`config.mk`:
```
export PLATFORM = ihp-sg13g2
export DESIGN_NAME = conv_weight_stream_tx
export DESIGN_NICKNAME = d
export VERILOG_FILES = /design/src/rtl/conv_weight_stream_tx.sv
export SDC_FILE = /design/constraint.sdc
export NUM_CORES = 1
export LEC_CHECK = 0
export ABC_AREA = 1
export BUFFER_PORTS_ARGS = -buffer_cell sg13g2_buf_2
export CELL_PAD_IN_SITES_DETAIL_PLACEMENT = 0
export CELL_PAD_IN_SITES_GLOBAL_PLACEMENT = 1
export CORE_MARGIN = 24
export CORE_UTILIZATION = 39
export DETAILED_ROUTE_END_ITERATION = 12
export PLACE_DENSITY = 0.88
export SETUP_SLACK_MARGIN = 0.5
export SYNTH_ARGS = -nofsm -noshare
export SYNTH_HDL_FRONTEND = slang
export SYNTH_SLANG_ARGS = --single-unit
```
`constraint.sdc`:
```
create_clock -name clk -period 1.5 [get_ports clk]
set_clock_uncertainty 0.1 [all_clocks]
set_input_delay 0.075 -clock clk [delete_from_list [all_inputs] [get_ports clk]]
set_output_delay 0.075 -clock clk [all_outputs]
set_load 0.05 [all_outputs]
```
`src/rtl/conv_weight_stream_tx.sv`:
```
// Reads a full conv weight set from a synchronous-read memory and streams it one word per cycle.
// Optional running checksum output enabled by defining CONV_WEIGHT_TX_CHKSUM_EN.
module conv_weight_stream_tx #(
    parameter int unsigned DATA_WIDTH      = 32,
    parameter int unsigned KERNEL          = 7,
    parameter int unsigned CHANNEL_NUM_IN  = 3,
    parameter int unsigned CHANNEL_NUM_OUT = 64,
    parameter int unsigned ADDR_WIDTH      = 14
) (
    input  logic                  clk,
    input  logic                  reset,
    input  logic                  start,
    input  logic                  hold,
    output logic                  mem_rd_en,
    output logic [ADDR_WIDTH-1:0] mem_addr,
    input  logic [DATA_WIDTH-1:0] mem_rd_data,
    output logic                  valid_weight_out,
    output logic [DATA_WIDTH-1:0] weight_out,
    output logic                  last_out,
    output logic                  busy,
    output logic                  done
`ifdef CONV_WEIGHT_TX_CHKSUM_EN
    ,
    output logic [DATA_WIDTH-1:0] chksum_out
`endif
);

    localparam int unsigned TOTAL = KERNEL * KERNEL * CHANNEL_NUM_IN * CHANNEL_NUM_OUT;
    localparam logic [ADDR_WIDTH-1:0] LAST_ADDR = ADDR_WIDTH'(TOTAL - 1);

    typedef enum logic [1:0] {
        StIdle,
        StStream,
        StDrain,
        StDone
    } state_e;

    state_e                  state_q, state_d;
    logic [ADDR_WIDTH-1:0]   addr_q, addr_d;
    logic                    issue;
    // Stage 1: a read is in flight and its data is on mem_rd_data this cycle.
    logic                    rd_pend_q;
    logic                    rd_last_q;
    // Stage 2: registered output word.
    logic                    valid_q;
    logic                    last_q;
    logic [DATA_WIDTH-1:0]   weight_q;

    always_comb begin
        state_d = state_q;
        addr_d  = addr_q;
        issue   = 1'b0;
        busy    = 1'b1;
        done    = 1'b0;
        unique case (state_q)
            StIdle: begin
                busy = 1'b0;
                if (start) begin
                    state_d = StStream;
                    addr_d  = '0;
                end
            end
            StStream: begin
                issue = !hold;
                if (issue) begin
                    if (addr_q == LAST_ADDR) begin
                        state_d = StDrain;
                    end else begin
                        addr_d = addr_q + ADDR_WIDTH'(1);
                    end
                end
            end
            // Final word leaves the output register in the cycle stage 1 goes empty.
            StDrain: begin
                if (!rd_pend_q) begin
                    state_d = StDone;
                end
            end
            StDone: begin
                done    = 1'b1;
                state_d = StIdle;
            end
            default: state_d = StIdle;
        endcase
    end

    always_ff @(posedge clk) begin
        if (reset) begin
            state_q   <= StIdle;
            addr_q    <= '0;
            rd_pend_q <= 1'b0;
            rd_last_q <= 1'b0;
            valid_q   <= 1'b0;
            last_q    <= 1'b0;
            weight_q  <= '0;
        end else begin
            state_q   <= state_d;
            addr_q    <= addr_d;
            rd_pend_q <= issue;
            rd_last_q <= issue && (addr_q == LAST_ADDR);
            valid_q   <= rd_pend_q;
            last_q    <= rd_last_q;
            if (rd_pend_q) begin
                weight_q <= mem_rd_data;
            end
        end
    end

`ifdef CONV_WEIGHT_TX_CHKSUM_EN
    logic [DATA_WIDTH-1:0] chksum_q;

    always_ff @(posedge clk) begin
        if (reset) begin
            chksum_q <= '0;
        end else if (state_q == StIdle && start) begin
            chksum_q <= '0;
        end else if (valid_q) begin
            chksum_q <= chksum_q + weight_q;
        end
    end

    assign chksum_out = chksum_q;
`endif

    assign mem_rd_en        = issue;
    assign mem_addr         = addr_q;
    assign valid_weight_out = valid_q;
    assign weight_out       = weight_q;
    assign last_out         = last_q;

endmodule

```
==> flow_summary.json, run 1 <==
{
  "synth.area.top_cells": "dfrbpq_1 57%, a21oi_1 8.0%, o21ai_1 7.0%",
  "core_region_area_um2": 10880,
  "routed_wl_um": 11620,
  "grt_pass1_wl_um": 17280,
  "path_clk_slew_ps": 50,
  "ys_top_cells_by_count": "52 x dfrbpq_1, 49 x inv_1, 39 x a21oi_1",
  "syn_area_um2": 4438,
  "cts_num_sinks": 52,
  "fin_setup_tns_ps": 0,
  "diodes": 0,
  "peakVddDrop_v": 0.006855,
  "grt_pass1_vias": 2620,
  "status": "finished clean",
  "seq_area_frac_synth_pct": 57.40,
  "clockBufferDepth": 2,
  "power_frac_seq_pct": 54.9,
  "start_kind": "register",
  "portBuffers": 86,
  "place_ws_ps": 226.3,
  "synth_cell_type_count": 21,
  "antenna_found_initial": 0,
  "cts_max_level": 3,
  "syn2layout_area_growth_pct": 58.99,
  "arrival_ps": 1280,
  "cp-end-kind": "register",
  "boundaryPins": 87,
  "switching_power_mw": 1.105,
  "ys.flop_type": "dfrbpq_1",
  "fmax_mhz": 791.3,
  "nets": 566,
  "yosys.area.top_type": "dfrbpq_1",
  "die_area_um2": 23920,
  "drv_cap": 0,
  "p_int_mw": 2.842,
  "power.density_nw_per_um2": 559.3,
  "p_comb_share_pct": 30.9,
  "hold_class": "input port to register",
  "cp_data_required_time_ps": 1520,
  "p_sw_share_pct": 27.99,
  "path_class": "register to register",
  "setup_viol": 0,
  "die_h_um": 154.7,
  "yosysMostFrequentCell": "dfrbpq_1",
  "slew_headroom_pct": 90.76,
  "grt_max_degree": 9,
  "cts_tree": "done",
  "layout-drive-gt1-share_pct": 34.39,
  "cp_max_fo": 4,
  "clk_latency_ps": 230,
  "hold-worst-slack_ps": 114.5,
  "dp_hpwl_um": 7720,
  "dr.first_iter.drc_count": 179,
  "rsz0062_at_grt": "true",
  "grt_usage_pct": 6.443,
  "synthDominantCellAreaShare_pct": 57.40,
  "drc": 0,
  "worst_pin_slew_ps": 231.7,
  "cts_root_buf": "buf_4",
  "ys_seq_elements": 52,
  "yosysWarnings": 1,
  "numCtsBuffers": 9,
  "setup_ws_ps": 236.3,
  "rows": 27,
  "p_leak_nw": 280.9,
  "postRouteAntennaNets": 0,
  "via_per_inst": 4.791,
  "gp_congestion": 0.5405,
  "well_tap_count": 0,
  "slew_viol_final": 0,
  "first_pass_iters": 4,
  "start_util_pct": 40.81,
  "avgSynthCellArea_um2": 15.30,
  "vias": 2563,
  "wire_per_inst_um": 21.72,
  "finalCritPeriodShare_pct": 84.24,
  "die_x_um": 154.7,
  "netlist_instances": 290,
  "drv_fanout": 0,
  "grt_overflow": 0,
  "clkPwrFrac_pct": 14.1,
  "fin_crit_ps": 1264,
  "hold_viol": 0
}
## final cells by class
type | count | area [µm²]
clock inverter | 4 | 21.77
clock buffer | 12 | 152.4
fill | 574 | 3819
sequential | 52 | 2576
tie | 52 | 377.4
inverter | 51 | 295.7
timing repair buffer | 189 | 1940
multi-input combinational | 175 | 1693
## through the flow
step / instance area, µm² / power [mW] / instances / util (%)
2_1_floorplan: 4884 / 2.780 / 341 / -
3_3_place_gp: 5704 / 3.040 / 435 / 52.45
3_5_place_dp: 5704 / 3.056 / 435 / 52.45
4_1_cts: 6782 / 3.825 / 517 / 62.36
5_1_grt: 7056 / 4.126 / 535 / 64.88
6_report: 7056 / 3.947 / 535 / 64.88
## power by group through the flow
stage                     Clock, mW  Sequential (mW)  Combinational [mW]
after CTS                     0.580             2.17                1.08
after floorplan                   0             2.40               0.377
after global routing          0.636             2.18                1.31
final                         0.558             2.17                1.22
after global placement            0             2.20               0.837
after detailed placement          0             2.21               0.850
## final timing paths
kind | endpoint | slack [ps] | from | cells past startpoint
worst min-delay path | mem_addr[3] | 110 | reset | 4
worst max-delay path | mem_addr[13] | 240 | mem_addr[0] | 9
worst max register to register | mem_addr[13] | 240 | mem_addr[0] | 9
worst min register to register | last_out | 170 | rd_last_q | 1
## metal layers
metal	vias to the layer above	share of wire [%]	wire (µm)	GRT usage [%]
Metal4	0	3.1	362	0.07607
Metal1	1397	-	-	-
Metal3	61	42	4827	9.850
Metal2	1105	55	6429	16.62
Metal5	-	0	0	0
## sequential cells by signal, indices dropped and copies added, names as in the netlist
signal            cells
state_q               2
last_out              1
mem_addr             14
valid_weight_out      1
rd_last_q             1
weight_out           32
rd_pend_q             1
## worst max-delay path, cell delays in order (launching register included)
cell	delay, ps
dfrbpq_2	210
nand3_1	130
nor2_2	120
buf_1	110
nand4_1	180
inv_1	70
nand2_1	80
nand2_1	50
nand2_1	50
nor2b_1	50
## timing repair
item | in CTS | in global routing
gates resized for setup | 28 | 31
pin swaps | 15 | 19
gates cloned | 0 | 0
endpoints found under the hold margin | 36 | 0
hold buffers | 34 | 0
endpoints found under the setup margin | 37 | 32
setup buffers | 32 | 18
## placed cells by master, fill, tap and decap left out, types with 18 or more instances in the layout
cell type       n
nor2_2         18
buf_2          95
dlygate4sd3_1  34
o21ai_1        34
dfrbpq_1       36
nand2_1        19
buf_1          56
tiehi          52
inv_1          49
a21oi_1        35
## kinds of logic after synthesis
group           after synthesis  synth area share, %
compound gates               74                15.17
buf+inv                      62                8.626
simple gates                101                18.64
flops                        52                57.40
other cells                   1               0.1635
No activity file was read; power rests on OpenSTA's default activity.
==> run 2, diff against run 1 <==
CORE_UTILIZATION = 35   (was 39)
PLACE_DENSITY = 0.84   (was 0.88)
clock period = 1.1 ns   (was 1.5 ns; I/O delays follow)
==> run 2 against run 1 <==
The flow now finishes with violations (negative hold slack, negative setup slack). Setup slack got worse by 340 ps. Register-to-register slack worse by 340 ps. Combinational power up 100%. Critical endpoint is now mem_addr[10].
==> flow_summary.json, run 2 (synthesis results as in run 1) <==
{
  "status": "finished with violations",
  "violations": "negative hold slack, negative setup slack",
  "grt_overflow": 0,
  "routed_wl_um": 14250,
  "portBuffers": 86,
  "start_util_pct": 36.04,
  "grt_pass1_wl_um": 19840,
  "cp_data_required_time_ps": 1120,
  "fin_area_um2": 9308,
  "numCtsBuffers": 9,
  "fin_crit_ps": 1203,
  "first_pass_iters": 4,
  "cp_slowest_cell": "dfrbpq_2",
  "dp_hpwl_um": 8469,
  "dr.first_iter.drc_count": 135,
  "dp_cells": 466,
  "vias": 2930,
  "slew_viol_final": 0,
  "cts_num_sinks": 52,
  "diodes": 0,
  "die_area_um2": 25790,
  "clockBufferDepth": 2,
  "p_comb_share_pct": 39.1,
  "setup_viol": 17,
  "postPlaceCellArea_um2": 6076,
  "reg2regPathDepth": 9,
  "postCtsHoldBufs": 32,
  "timing.rr.end": "mem_addr[10]",
  "via_per_inst": 4.891,
  "p_sw_share_pct": 27.81,
  "p_int_mw": 4.511,
  "clk_latency_ps": 240,
  "cp-end-kind": "register",
  "final_common_cell": "buf_1",
  "worst_pin_slew_ps": 249.6,
  "start_kind": "register",
  "startpoint": "mem_addr[0]",
  "path_cells": "buf_1, nand2_2, nor2b_2, nand2_2, nor3_2, nand2_2, nor2_2, a21oi_1, nor2_2",
  "instances_no_fill": 599,
  "hold_class": "input port to register",
  "die_x_um": 160.6,
  "path_clk_slew_ps": 50,
  "hold_end": "rd_pend_q",
  "hold_depth": 2,
  "cts_tree": "done",
  "crit_top_cell": "nand2_2",
  "slew_headroom_pct": 90.04,
  "cts_root_buf": "buf_4",
  "ff2ff_setup_slack_ps": -100,
  "syn2layout_area_growth_pct": 109.7,
  "power.density_nw_per_um2": 671.5,
  "cp_max_fo": 5,
  "well_tap_count": 0,
  "r2r_start": "mem_addr[0]",
  "rsz0062_at_grt": "true",
  "fmax_mhz": 831.1,
  "max_stage_delay_ps": 210,
  "path_class": "register to register",
  "grt_usage_pct": 6.912,
  "drv_cap": 0,
  "switching_power_mw": 1.738,
  "gp_congestion": 0.5446,
  "setup_ws_ps": -103.2,
  "clkPwrFrac_pct": 12.4,
  "mostFrequentLayoutCells": "92 x buf_1, 58 x buf_8, 52 x tiehi",
  "wire_per_inst_um": 23.80,
  "finalCritPeriodShare_pct": 109.4,
  "arrival_ps": 1220,
  "cp_top_family": "simple AND/OR/NAND/NOR gates",
  "layout-drive-gt1-share_pct": 45.08,
  "boundaryPins": 87,
  "finalPower_mw": 6.250,
  "path_buf_inv": 1,
  "postRouteAntennaNets": 0,
  "rows": 29,
  "die_h_um": 160.6,
  "grt_max_degree": 9,
  "hold_viol": 4,
  "p_leak_nw": 313.7,
  "power_frac_seq_pct": 48.5,
  "nets": 630,
  "hold-worst-slack_ps": -116.1,
  "cts_max_level": 3,
  "antenna_found_initial": 0,
  "grt_pass1_vias": 2822,
  "place_ws_ps": -48.12,
  "core_region_area_um2": 12310,
  "peakVddDrop_v": 0.01342,
  "drc": 0,
  "drv_fanout": 0,
  "min-delay-start": "hold",
  "largest_reg_flops": 32
}
-- run 2: changes by cell type in the layout (fill, tap and decap cells not counted), moves of 8 or more --
| cell | before | now |
|---|---|---|
| dfrbpq_2 | 16 | 49 |
| dfrbpq_1 | 36 | 3 |
| nand2_1 | 19 | 10 |
| a21oi_1 | 35 | 27 |
| buf_16 | 0 | 22 |
| a21oi_2 | 4 | 12 |
| buf_8 | 4 | 58 |
| buf_1 | 56 | 92 |
| buf_2 | 95 | 51 |
| nand2_2 | 16 | 25 |
-- run 2: cell type report --
| type | count | area [µm²] |
|---|---|---|
| sequential | 52 | 2636 |
| inverter | 51 | 313.9 |
| timing repair buffer | 253 | 4012 |
| clock buffer | 12 | 152.4 |
| multi-input combinational | 175 | 1794 |
| clock inverter | 4 | 21.77 |
| fill | 476 | 3005 |
| tie | 52 | 377.4 |
-- run 2: per-stage QoR --
| stage | utilization [%] | TNS [ps] |
|---|---|---|
| 5_1_grt | 75.60 | -2612 |
| 3_5_place_dp | 49.35 | -329.0 |
| 4_1_cts | 68.24 | -585.1 |
| 2_1_floorplan | - | -13.13 |
| 3_3_place_gp | 49.35 | -186.3 |
| 6_report | 75.60 | -1076 |
-- run 2: repair_timing --
action / in CTS / in global routing
setup buffers: 47 / 38
resized for setup: 180 / 75
hold endpoints to repair: 34 / 4
setup endpoints to repair: 102 / 102
pin swaps: 30 / 26
-- run 2: worst max-delay path by stage --
stage                               to  slack (ps)  cells past startpoint
after floorplan            mem_addr[7]          -9                      8
after global placement     mem_addr[7]         -40                      9
after detailed placement  mem_addr[10]         -50                      8
after CTS                  mem_addr[9]         -60                     10
after global routing      mem_addr[13]        -190                      8
final                     mem_addr[10]        -100                      9
-- run 2: power groups by stage --
| stage | logic (mW) | registers [mW] | clock network, mW |
|---|---|---|---|
| after floorplan | 0.642 | 3.30 | 0 |
| after global placement | 1.35 | 3.01 | 0 |
| after detailed placement | 1.37 | 3.02 | 0 |
| after CTS | 2.01 | 3.02 | 0.803 |
| after global routing | 2.58 | 3.04 | 0.891 |
| final | 2.44 | 3.03 | 0.778 |
-- run 2: metal layers --
| metal | wire length [µm] | global-route usage, % |
|---|---|---|
| Metal2 | 8355 | 19.05 |
| Metal3 | 5424 | 9.685 |
| Metal4 | 474 | 0 |
| Metal5 | 0 | 0 |
